**src/rtl/encode_stream_pkg.sv**
```systemverilog
// Shared types for the set-bit stream encoder.
// Holds the FSM state enum used by encode_stream.
package encode_stream_pkg;

  typedef enum logic {
    IDLE = 1'b0,
    BUSY = 1'b1
  } state_t;

endpackage

```
**src/rtl/encode_stream_prio_enc.sv**
```systemverilog
// Combinational lowest-set-bit finder.
// Ports: vec (in), idx (lowest set bit index), found (vec != 0).
module prio_enc #(
  parameter int W = 4
) (
  input  logic [(1<<W)-1:0] vec,
  output logic [W-1:0]      idx,
  output logic              found
);

  // Scan high to low so the lowest set bit wins.
  always_comb begin
    idx   = '0;
    found = 1'b0;
    for (int i = (1<<W)-1; i >= 0; i--) begin
      if (vec[i]) begin
        idx   = W'(i);
        found = 1'b1;
      end
    end
  end

endmodule

```
**src/rtl/encode_stream.sv**
```systemverilog
// Emits the indices of the set bits of each accepted vector, lowest first.
// Ports: clk, rst_n, in_valid/in_ready/in_vec, out_valid/out_ready,
// out_idx, out_last, busy; out_onehot with ENCODE_STREAM_ONEHOT_EN.
module encode_stream
  import encode_stream_pkg::*;
#(
  parameter int DATA_WIDTH = 4
) (
  input  logic                       clk,
  input  logic                       rst_n,
  input  logic                       in_valid,
  output logic                       in_ready,
  input  logic [(1<<DATA_WIDTH)-1:0] in_vec,
  output logic                       out_valid,
  input  logic                       out_ready,
  output logic [DATA_WIDTH-1:0]      out_idx,
  output logic                       out_last,
`ifdef ENCODE_STREAM_ONEHOT_EN
  output logic [(1<<DATA_WIDTH)-1:0] out_onehot,
`endif
  output logic                       busy
);

  localparam int VW = 1 << DATA_WIDTH;

  state_t          state;
  state_t          state_nx;
  logic [VW-1:0]   pending;
  logic [VW-1:0]   pending_nx;
  logic [DATA_WIDTH-1:0] low_idx;
  logic            found;
  logic            single;
  logic            fire_out;
  logic            accept;

  prio_enc #(
    .W (DATA_WIDTH)
  ) u_prio (
    .vec   (pending),
    .idx   (low_idx),
    .found (found)
  );

  // x & (x-1) clears the lowest set bit; zero result means one bit left.
  assign single    = found && ((pending & (pending - 1'b1)) == '0);

  assign busy      = (state == BUSY);
  assign out_valid = busy;
  assign out_idx   = busy ? low_idx : '0;
  assign out_last  = busy && single;
  assign fire_out  = out_valid && out_ready;
  assign in_ready  = !busy || (fire_out && out_last);
  assign accept    = in_valid && in_ready;

`ifdef ENCODE_STREAM_ONEHOT_EN
  always_comb begin
    out_onehot = '0;
    if (out_valid) out_onehot[low_idx] = 1'b1;
  end
`endif

  always_comb begin
    state_nx   = state;
    pending_nx = pending;
    if (fire_out) begin
      pending_nx = pending & (pending - 1'b1);
      if (out_last) state_nx = IDLE;
    end
    // A zero vector is dropped; pending is already empty here.
    if (accept && (in_vec != '0)) begin
      pending_nx = in_vec;
      state_nx   = BUSY;
    end
  end

  always_ff @(posedge clk or negedge rst_n) begin
    if (!rst_n) begin
      state   <= IDLE;
      pending <= '0;
    end else begin
      state   <= state_nx;
      pending <= pending_nx;
    end
  end

endmodule

```
**config.mk**
```make
export PLATFORM = asap7
export DESIGN_NAME = encode_stream
export DESIGN_NICKNAME = d
export VERILOG_FILES = /design/src/rtl/encode_stream_pkg.sv /design/src/rtl/encode_stream_prio_enc.sv /design/src/rtl/encode_stream.sv
export SDC_FILE = /design/constraint.sdc
export NUM_CORES = 1
export LEC_CHECK = 0
export ABC_AREA = 1
export CAP_MARGIN = 0
export CORE_ASPECT_RATIO = 1.75
export CORE_UTILIZATION = 50
export CORNER = TC
export DETAILED_ROUTE_END_ITERATION = 8
export DONT_BUFFER_PORTS = 1
export PLACE_DENSITY = 0.76
export SYNTH_ARGS = -nofsm -noshare
export SYNTH_HDL_FRONTEND = slang
export SYNTH_SLANG_ARGS = --single-unit
```
**constraint.sdc**
```tcl
# times in ps, capacitances in fF
create_clock -name clk -period 850 [get_ports clk]
set_input_delay 127.5 -clock clk [delete_from_list [all_inputs] [get_ports clk]]
set_output_delay 127.5 -clock clk [all_outputs]
set_load 1 [all_outputs]
```
; ---- After elaboration in Yosys (flattened, before gate mapping)
; Cells that the tools add are included.
[classes]
n_reduce_logical = 13
muxes = 38
n_bitwise = 1
addsub = 1
[ops]
columns = operator, n
row1 = $mux 4, 17
row2 = $mux 16, 2
row3 = $mux 1, 19
row4 = $and 16x16->16, 1
row5 = $logic_not 16->1, 1
row6 = $reduce_bool 16->1, 1
row7 = $sub 16x1->16 const B, 1
row8 = $logic_and 1x1->1, 6
row9 = $reduce_bool 2->1, 2
row10 = $reduce_and 2->1, 1
row11 = $logic_not 1->1, 1
row12 = $logic_or 1x1->1, 1
[word_totals]
register_bits = 17
input_bits = 20
elab_cells = 55
output_inout_bits = 8

; ---- Depth between registers and ports, before layout
; Gate-level depths: netlist of the first run.
[logic_depth]
word_depth = 24
depth_mapped = 14

; ---- By module
; From an unflattened synthesis of the first run, not the netlist that was laid out.
[unflattened]
cells_unflattened = 231
area_unflattened_um2 = 25.982
[modules_own_cells]
columns = mod, seq_area_each_um2, cells_each, n_inst, area_each_um2
row1 = encode_stream, 6.444, 191, 1, 22.570
row2 = prio_enc, 0.000, 40, 1, 3.412

; ---- Least setup slack after synthesis of the first run
; Ideal clock, no wire load.
[synth_path]
path_kind = reg-to-output
from = reg pending[1]
to = out in_ready
n_path_buf = 0
arrival_time_ps = 267.6
setup_slack_ps = 454.9
stages_incl_launch_ff = 9
cell_sequence = DFFASRHQNx1 > NAND2x2 > NOR2x2 > NAND2x2 > NOR2x1 > AO21x2 > AND2x4 > NAND2x2 > OAI21x1
[synth_between]
elab_chain_cells = 7
word_cells_on_any_way = 9
cone_classes = add/sub: 1 / mux: 2 / bitwise: 1 / reduce/logical: 5
[synth_lines]
columns = item, line
row1 = "start, declared", encode_stream.sv:28  ; logic [VW-1:0] pending;
row2 = "start signal, assigned", encode_stream.sv:82  ; pending <= pending_nx;
row3 = $sub 16x1->16, encode_stream.sv:45  ; assign single = found && ((pending & (pending - 1'b1)) == '0);
row4 = $and 16x16->16, encode_stream.sv:45
row5 = $logic_not 16->1, encode_stream.sv:45
row6 = $logic_and 1x1->1 *, encode_stream.sv:45
row7 = $logic_and 1x1->1 *, encode_stream.sv:50  ; assign out_last = busy && single;
row8 = $logic_and 1x1->1 *, encode_stream.sv:52  ; assign in_ready = !busy || (fire_out && out_last);
row9 = $logic_or 1x1->1 *, encode_stream.sv:52
row10 = "end, declared", encode_stream.sv:12  ; output logic in_ready,
; Mark *: on every way between the ends. The rest lies on a longest branch, timed or not.

; ---- Worst setup path in the final report of the first run
[layout_path]
from = reg pending[0]
to = out in_ready
; The elaborated chain is that of the path after synthesis.

==> results of run 1 <==
==> state kept, by name, summed over array words and instances (netlist names) <==
signal and flops:
pending 16, busy 1
==> layout make-up <==
class	instances	area share, %
well taps	68	7.45
clock buffers	4	1.10
flip-flops and latches	17	24.2
multi-input cells	151	60.2
inverters	24	4.22
tie cells	17	2.79
==> worst max-delay path: cells and delay by family, from the launching register on <==
| family | cells | cell delay, ps |
|---|---|---|
| flip-flops | 1 | 90 |
| AND/OR/NAND/NOR | 6 | 158 |
| AO/OA/AOI/OAI | 2 | 53 |
==> layer usage <==
layer / vias up / share of wire [%] / GRT usage, %
M5: 0 / 5.4 / 3.10
M7: - / 0 / 0
M3: 101 / 58 / 20.3
M6: 0 / 0 / 0
M2: 918 / 27 / 13.8
M1: 666 / - / -
M4: 24 / 9.2 / 2.41
==> metrics by stage <==
stage / cells / util (%)
after floorplan: 216 / -
after global placement: 277 / 54.7
after detailed placement: 277 / 54.7
after CTS: 281 / 55.3
after global routing: 281 / 55.3
final: 281 / 55.3
==> cell families (layout without fill, tap and decap cells) <==
family,count (synthesis),in the layout
adder cells (fa/ha/maj),1,1
buffers and inverters,31,28
flip-flops,17,17
AO/OA/AOI/OAI,66,66
AND/OR/NAND/NOR,84,84
other,1,17
==> synth_stat cells (all sizes together) <==
master | instances | area share, %
AND2 | 15 | 5.8
AND3 | 2 | 0.71
AND4 | 1 | 0.41
AO21 | 12 | 4.5
AO32 | 1 | 0.47
AOI21 | 26 | 12
AOI211 | 1 | 0.71
BUF | 7 | 4.4
DFFASRHQN | 17 | 26
INV | 24 | 4.5
MAJ | 1 | 0.53
NAND2 | 32 | 13
NAND3 | 4 | 2.6
NOR2 | 23 | 8.4
NOR3 | 2 | 1.3
OA21 | 1 | 0.41
OA211 | 2 | 0.94
OAI21 | 23 | 11
OR2 | 1 | 0.35
OR4 | 4 | 1.7
TIEHI | 1 | 0.18
==> where the power goes <==
group,total (mW),switching [mW],internal [mW]
Combinational,0.0395,0.0245,0.0150
Clock,0.0126,0.00775,0.00481
Sequential,0.0301,0.00580,0.0243
Total,0.0822,0.0380,0.0441
==> worst min path at each step <==
stage / from / endpoint / slack, ps / cells after the start
final: rst_n / pending[0] / 52 / 0
after global routing: rst_n / pending[3] / 49 / 0
after CTS: rst_n / busy / 52 / 0
after detailed placement: pending[3] / pending[3] / 84 / 3
after global placement: pending[5] / pending[5] / 83 / 2
after floorplan: pending[3] / pending[3] / 79 / 3
==> impl_metrics.env, run 1 <==
export IMPL_status="finished clean"
export IMPL_slowest_delay_ps=90
export IMPL_finalCritPeriodShare_pct=56.6
export IMPL_nFillCells=291
export IMPL_m3_length_um=304
export IMPL_wl_m2_um=140
export IMPL_netlist_instances=200
export IMPL_wl_per_cell_um=1.85
export IMPL_p_leak_nw=17.7
export IMPL_cts_repair_resized=0
export IMPL_slew_violations=0
export IMPL_route_m4_wl_um=48
export IMPL_dieArea_sq_um=82.6
export IMPL_ctsHoldBuffers=0
export IMPL_register_area_sq_um=6.44
export IMPL_syn_area_sq_um=24.7
export IMPL_drcViolationCount=0
export IMPL_max_freq_mhz=2080
export IMPL_boundaryPins=28
export IMPL_rrSetupSlack_ps=425
export IMPL_grt_pass1_vias=1769
export IMPL_critical_path_arrival_ps=353
export IMPL_post_synth_xor_area_fraction_pct=0
export IMPL_hold_viol=0
export IMPL_routed_wl_um=521
export IMPL_seq_area_frac_synth_pct=26.1
export IMPL_synth_compound_area_share_pct=30.1
export IMPL_powerDensity_mw_per_mm2=3090
export IMPL_grt_util_all_layers_pct=8.31
export IMPL_final_cell_mix="AOI21x1 (26), NAND2x1 (25), OAI21x1 (23)"
export IMPL_crit_chain="NAND2x2 -> NOR2x2 -> NAND2x2 -> OAI21x1 -> NAND2x1 -> NOR2x1 -> NAND3x1 -> OAI21x1"
export IMPL_synthSimpleGateAreaFrac_pct=34.2
export IMPL_synth_comb_area_leader="simple AND/OR/NAND/NOR gates"
export IMPL_finalSetupTns_ps=0
export IMPL_place_congestion=0.558
export IMPL_worst_pin_slew_ps=115
export IMPL_area_delta_synth_final_pct=7.67
export IMPL_synth_avg_cell_area_sq_um=0.124
export IMPL_ant_nets=0
export IMPL_fp_dieW_um=7.31
export IMPL_layout_commonest_cell="AOI21x1"
export IMPL_coreArea_sq_um=48.1
export IMPL_grt_max_degree=20
export IMPL_finalCriticalPeriod_ps=481
export IMPL_cts_tree="built"
export IMPL_final_area_sq_um=26.6
export IMPL_drive_gt1_share_pct=18.8
export IMPL_setup_ws_ps=369
export IMPL_rsz0062_at_grt="false"
export IMPL_overflow=0
export IMPL_nets=234
export IMPL_setup_worst_path_end="in_ready"
export IMPL_start_util_pct=51.4
export IMPL_peakVddDrop_v=0.000965
export IMPL_hold_ws_ps=52.4
export IMPL_cp_required_ps=723
export IMPL_cap_violations=0
export IMPL_finalPower_uw=82.2
export IMPL_root_buffer="BUFx2"
export IMPL_crit_path_start_kind="flop"
export IMPL_reg2regPathDepth=10
export IMPL_vias=1709
export IMPL_hpwl_um=434
export IMPL_synthAdderAreaFrac_pct=0.531
export IMPL_cts_buffers=3
export IMPL_htreeDepth=1
export IMPL_cp_max_fo=9
export IMPL_ys_seq_elements=17
export IMPL_synth_distinct_cells=32
export IMPL_end_kind="output pin"
export IMPL_critPathLaunch="pending[0]"
export IMPL_hold_class="input pin to asynchronous set/reset pin"
export IMPL_setup_violations=0
export IMPL_worst_clock_skew_ps=3.76
export IMPL_postCtsSetupRepairBufs=0
export IMPL_critPathKind="flop to output pin"
export IMPL_clock_sinks=17
export IMPL_grt_first_pass_wirelength_um=833
export IMPL_ys_warn_count=1
export IMPL_timing_rr_start="pending[0]"
export IMPL_insertion_delay_ps=46
export IMPL_dr_pass1_iters=2
export IMPL_num_antenna_cells=0
export IMPL_die_h_um=11.3
export IMPL_multi_input_area_sq_um=16.0
export IMPL_drt_iter0_markers=40
export IMPL_via_per_inst=6.08
export IMPL_dp_slack_ps=405
export IMPL_r2r_end="pending[13]"
export IMPL_placed_area_sq_um=26.3
export IMPL_numPortBuffers=0
export IMPL_cts_max_path_buffers=2
export IMPL_critPathSlowestCell="DFFASRHQNx1"
export IMPL_rows=34
export IMPL_relSlewSlack_pct=63.9
export IMPL_path_clk_slew_ps=32
Power figures use the tool's default switching activity.
==> run 2, diff against run 1 <==
==> constraint.sdc (replaced) <==
# times in ps, capacitances in fF
create_clock -name clk -period 445 [get_ports clk]
set_input_delay 66.75 -clock clk [delete_from_list [all_inputs] [get_ports clk]]
set_output_delay 66.75 -clock clk [all_outputs]
set_load 1 [all_outputs]
==> impl_metrics.env, run 2 (synthesized netlist as in run 1, its figures left out) <==
export IMPL_grt_pass1_vias=1708
export IMPL_grt_util_all_layers_pct=8.32
export IMPL_drcViolationCount=0
export IMPL_coreArea_sq_um=48.1
export IMPL_p_leak_nw=18.1
export IMPL_finalCritPeriodShare_pct=96.1
export IMPL_dieArea_sq_um=82.6
export IMPL_setup_violations=0
export IMPL_via_per_inst=6.05
export IMPL_fp_dieW_um=7.31
export IMPL_overflow=0
export IMPL_path_clk_slew_ps=33
export IMPL_crit_buf_inv=2
export IMPL_peakVddDrop_v=0.00209
export IMPL_htreeDepth=1
export IMPL_hold_depth=2
export IMPL_boundaryPins=28
export IMPL_placed_area_sq_um=26.5
export IMPL_dp_cells=279
export IMPL_cts_max_path_buffers=2
export IMPL_routed_wl_um=515
export IMPL_root_buffer="BUFx2"
export IMPL_nets=237
export IMPL_end_kind="output pin"
export IMPL_cts_tree="built"
export IMPL_hold_class="input pin to flop"
export IMPL_cap_violations=0
export IMPL_worst_pin_slew_ps=110
export IMPL_critPathKind="flop to output pin"
export IMPL_crit_cells=9
export IMPL_start_util_pct=51.4
export IMPL_hpwl_um=420
export IMPL_place_congestion=0.567
export IMPL_finalCriticalPeriod_ps=428
export IMPL_path_common_cell="NAND2x2"
export IMPL_ant_nets=0
export IMPL_insertion_delay_ps=47
export IMPL_powerDensity_mw_per_mm2=5890
export IMPL_reg2regPathDepth=11
export IMPL_cp_required_ps=378
export IMPL_grt_first_pass_wirelength_um=833
export IMPL_slowest_delay_ps=89
export IMPL_grt_max_degree=20
export IMPL_worst_clock_skew_ps=4.38
export IMPL_clock_sinks=17
export IMPL_rsz0062_at_grt="false"
export IMPL_crit_chain="NAND2x2 -> NOR2x2 -> NAND2x2 -> INVx1 -> AO21x2 -> AND2x4 -> NAND2x2 -> OAI21x1 -> BUFx3"
export IMPL_layout_commonest_cell="AOI21x1"
export IMPL_final_cell_mix="AOI21x1 (26), NAND2x1 (25), OAI21x1 (23)"
export IMPL_largest_register_ffs=16
export IMPL_dr_pass1_iters=3
export IMPL_die_h_um=11.3
export IMPL_wl_per_cell_um=1.81
export IMPL_crit_path_start_kind="flop"
export IMPL_nFillCells=284
export IMPL_register_area_sq_um=6.44
export IMPL_rows=34
export IMPL_critPathSlowestCell="DFFASRHQNx1"
export IMPL_hold_ws_ps=18.6
export IMPL_area_delta_synth_final_pct=8.67
export IMPL_multi_input_area_sq_um=16.0
export IMPL_rrSetupSlack_ps=61
export IMPL_final_cells=284
export IMPL_vias=1717
export IMPL_cp_max_fo=8
export IMPL_slew_violations=0
export IMPL_drt_iter0_markers=24
export IMPL_hold_viol=0
export IMPL_numPortBuffers=0
export IMPL_largest_register="pending"
export IMPL_relSlewSlack_pct=65.8
export IMPL_crit_family="simple AND/OR/NAND/NOR gates"
export IMPL_finalSetupTns_ps=0
export IMPL_status="finished clean"
export IMPL_max_freq_mhz=2340
export IMPL_critical_path_arrival_ps=361
export IMPL_num_antenna_cells=0
export IMPL_final_area_sq_um=26.9
export IMPL_drive_gt1_share_pct=19.9
export IMPL_cts_buffers=3
## run 2: worst reg2reg max path, delay by kind of cell, from the launching register on
family	cells	stage delay (ps)
and+or+nand+nor	7	196
DFF	1	89
AOI/OAI and AO/OA	3	64
buffers and inverters	1	19
## run 2: final cells by class
| class | instances | share of cell area, % |
|---|---|---|
| Multi-Input combinational cell | 151 | 59.7 |
| Timing Repair Buffer | 3 | 0.923 |
| Tap cell | 68 | 7.38 |
| Sequential cell | 17 | 24.0 |
| Inverter | 24 | 4.18 |
| Clock buffer | 4 | 1.09 |
| Tie cell | 17 | 2.77 |
## run 2: metal layers
| metal | part of all wire (%) | wire length (um) | track usage, % | vias to the layer above |
|---|---|---|---|---|
| M7 | 0 | 0 | 0 | - |
| M6 | 0 | 0 | 0 | 0 |
| M5 | 3.7 | 19 | 2.29 | 0 |
| M4 | 8.3 | 43 | 2.36 | 19 |
| M3 | 59 | 305 | 20.6 | 91 |
| M2 | 29 | 147 | 14.3 | 935 |
| M1 | - | - | - | 672 |
## run 2: power breakdown
group          internal (mW)  leakage (nW)  total (mW)  switching, mW
Sequential            0.0465          3.00      0.0573         0.0108
Clock                0.00919         0.273      0.0245         0.0153
Combinational         0.0288          14.8      0.0762         0.0474
## run 2: per-stage QoR
step	utilization, %	setup WS [ps]	power, mW
CTS	55.9	17.9	0.158
global placement	55.1	69.4	0.133
detailed placement	55.1	65.8	0.134
global route	55.9	3.48	0.164
finish	55.9	17.1	0.158
floorplan	-	74.5	0.129
## run 2: worst paths after layout
kind	end	from
max	in_ready	pending[0]
min	pending[10]	in_vec[10]
max reg2reg	pending[11]	pending[0]
min reg2reg	pending[3]	pending[3]
max in group asynchronous	pending[2]	rst_n
min in group asynchronous	pending[10]	rst_n
## run 2: what timing repair did
| action | 4_1_cts | 5_1_grt |
|---|---|---|
| endpoints found under the hold margin | 17 | 0 |
| hold buffers | 1 | 0 |
| setup buffers | 0 | 0 |
| gates resized for setup | 0 | 0 |
| setup endpoints to repair | 0 | 0 |
==> run 3, diff against run 2 <==
--- a/config.mk
+++ b/config.mk
@@ -8,6 +8,7 @@
 export ABC_AREA = 1
 export CAP_MARGIN = 0
 export CORE_ASPECT_RATIO = 1.75
+export CORE_MARGIN = 1.2
 export CORE_UTILIZATION = 50
 export CORNER = TC
 export DETAILED_ROUTE_END_ITERATION = 8
==> impl_metrics.env, run 3 (synthesized netlist as in run 1, its figures left out) <==
export IMPL_status="finished clean"
export IMPL_worst_clock_skew_ps=3.66
export IMPL_max_freq_mhz=2330
export IMPL_rsz0062_at_grt="false"
export IMPL_dr_pass1_iters=3
export IMPL_powerDensity_mw_per_mm2=5890
export IMPL_vias=1739
export IMPL_num_antenna_cells=0
export IMPL_final_cells=282
export IMPL_dieArea_sq_um=90.3
export IMPL_via_per_inst=6.17
export IMPL_layout_commonest_cell="AOI21x1"
export IMPL_insertion_delay_ps=46
export IMPL_setup_violations=0
export IMPL_grt_pass1_vias=1712
export IMPL_grt_util_all_layers_pct=7.51
export IMPL_final_area_sq_um=26.8
export IMPL_critPathKind="flop to output pin"
export IMPL_cap_violations=0
export IMPL_largest_register="pending"
export IMPL_critical_path_arrival_ps=362
export IMPL_wl_m2_um=146
export IMPL_worst_pin_slew_ps=115
export IMPL_nets=237
export IMPL_rrSetupSlack_ps=62
export IMPL_nFillCells=269
export IMPL_slew_violations=0
export IMPL_grt_first_pass_wirelength_um=833
export IMPL_crit_buf_inv=1
export IMPL_cp_max_fo=8
export IMPL_place_congestion=0.540
export IMPL_boundaryPins=28
export IMPL_finalCritPeriodShare_pct=96.2
export IMPL_largest_register_ffs=16
export IMPL_ant_nets=0
export IMPL_cts_max_path_buffers=2
export IMPL_routed_wl_um=526
export IMPL_numPortBuffers=0
export IMPL_cts_tree="built"
export IMPL_cts_buffers=3
export IMPL_cp_required_ps=378
export IMPL_final_cell_mix="AOI21x1 (26), NAND2x1 (25), OAI21x1 (23)"
export IMPL_grt_max_degree=20
export IMPL_relSlewSlack_pct=64.1
export IMPL_placed_area_sq_um=26.4
export IMPL_finalCriticalPeriod_ps=428
export IMPL_end_kind="output pin"
export IMPL_hold_viol=0
export IMPL_dp_cells=277
export IMPL_p_leak_nw=18.1
export IMPL_route_m4_wl_um=43
export IMPL_die_h_um=11.7
export IMPL_drt_iter0_markers=30
export IMPL_hpwl_um=434
export IMPL_root_buffer="BUFx2"
export IMPL_fp_dieW_um=7.71
export IMPL_cts_repair_resized=0
export IMPL_multi_input_area_sq_um=16.0
export IMPL_slowest_delay_ps=90
export IMPL_register_area_sq_um=6.44
export IMPL_crit_family="simple AND/OR/NAND/NOR gates"
export IMPL_clock_sinks=17
export IMPL_hold_ws_ps=19.3
export IMPL_area_delta_synth_final_pct=8.44
export IMPL_wl_per_cell_um=1.87
export IMPL_crit_chain="NAND2x2 -> NOR2x2 -> NAND2x2 -> NAND2x1 -> NAND2x1 -> NOR2x1 -> NAND3x1 -> OAI21x1 -> BUFx3"
export IMPL_coreArea_sq_um=46.7
export IMPL_finalPower_uw=158
export IMPL_postCtsSetupRepairBufs=0
export IMPL_htreeDepth=1
export IMPL_hold_class="input pin to flop"
export IMPL_finalSetupTns_ps=0
export IMPL_drcViolationCount=0
export IMPL_ctsHoldBuffers=1
export IMPL_peakVddDrop_v=0.00200
export IMPL_overflow=0
export IMPL_drive_gt1_share_pct=19.9
export IMPL_m3_length_um=308
export IMPL_path_clk_slew_ps=32
export IMPL_start_util_pct=53.0
export IMPL_crit_path_start_kind="flop"
export IMPL_critPathSlowestCell="DFFASRHQNx1"
export IMPL_rows=33
==> run 3: cell counts in the layout (fill, tap and decap cells not counted) <==
No cell type changed its count.
==> run 3: metal layers <==
metal	track usage (%)	part of all wire, %
M2	12.3	28
M3	18.3	59
M4	2.45	8.2
M5	2.77	5.1
M6	0	0
M7	0	0
==> run 3: report_power, final <==
| part | leakage, nW | switching [mW] | internal [mW] | total, mW |
|---|---|---|---|---|
| Clock | 0.273 | 0.0152 | 0.00919 | 0.0244 |
| Combinational | 14.8 | 0.0473 | 0.0288 | 0.0762 |
| Sequential | 3.00 | 0.0109 | 0.0465 | 0.0574 |
| Total | 18.1 | 0.0734 | 0.0845 | 0.158 |
==> run 3: through the flow <==
step | utilization, % | setup WS, ps
2_1_floorplan | - | 74.5
3_3_place_gp | 56.6 | 65.2
3_5_place_dp | 56.6 | 61.5
4_1_cts | 57.4 | 17.3
5_1_grt | 57.4 | 4.41
6_report | 57.4 | 16.7
==> run 3: layout make-up <==
class / instances / area share (%)
multi-input cells: 151 / 59.8
flip-flops and latches: 17 / 24.0
well taps: 66 / 7.18
inverters: 24 / 4.19
tie cells: 17 / 2.77
clock buffers: 4 / 1.09
repair buffers: 3 / 0.925
==> run 3: path summary, 6_finish.rpt <==
check | startpoint | to | cells after the start
min | in_vec[10] | pending[10] | 2
min reg2reg | pending[3] | pending[3] | 3
min in group asynchronous | rst_n | pending[10] | 1
max reg2reg | pending[1] | pending[5] | 11
max in group asynchronous | rst_n | pending[2] | 1
max | pending[1] | in_ready | 9
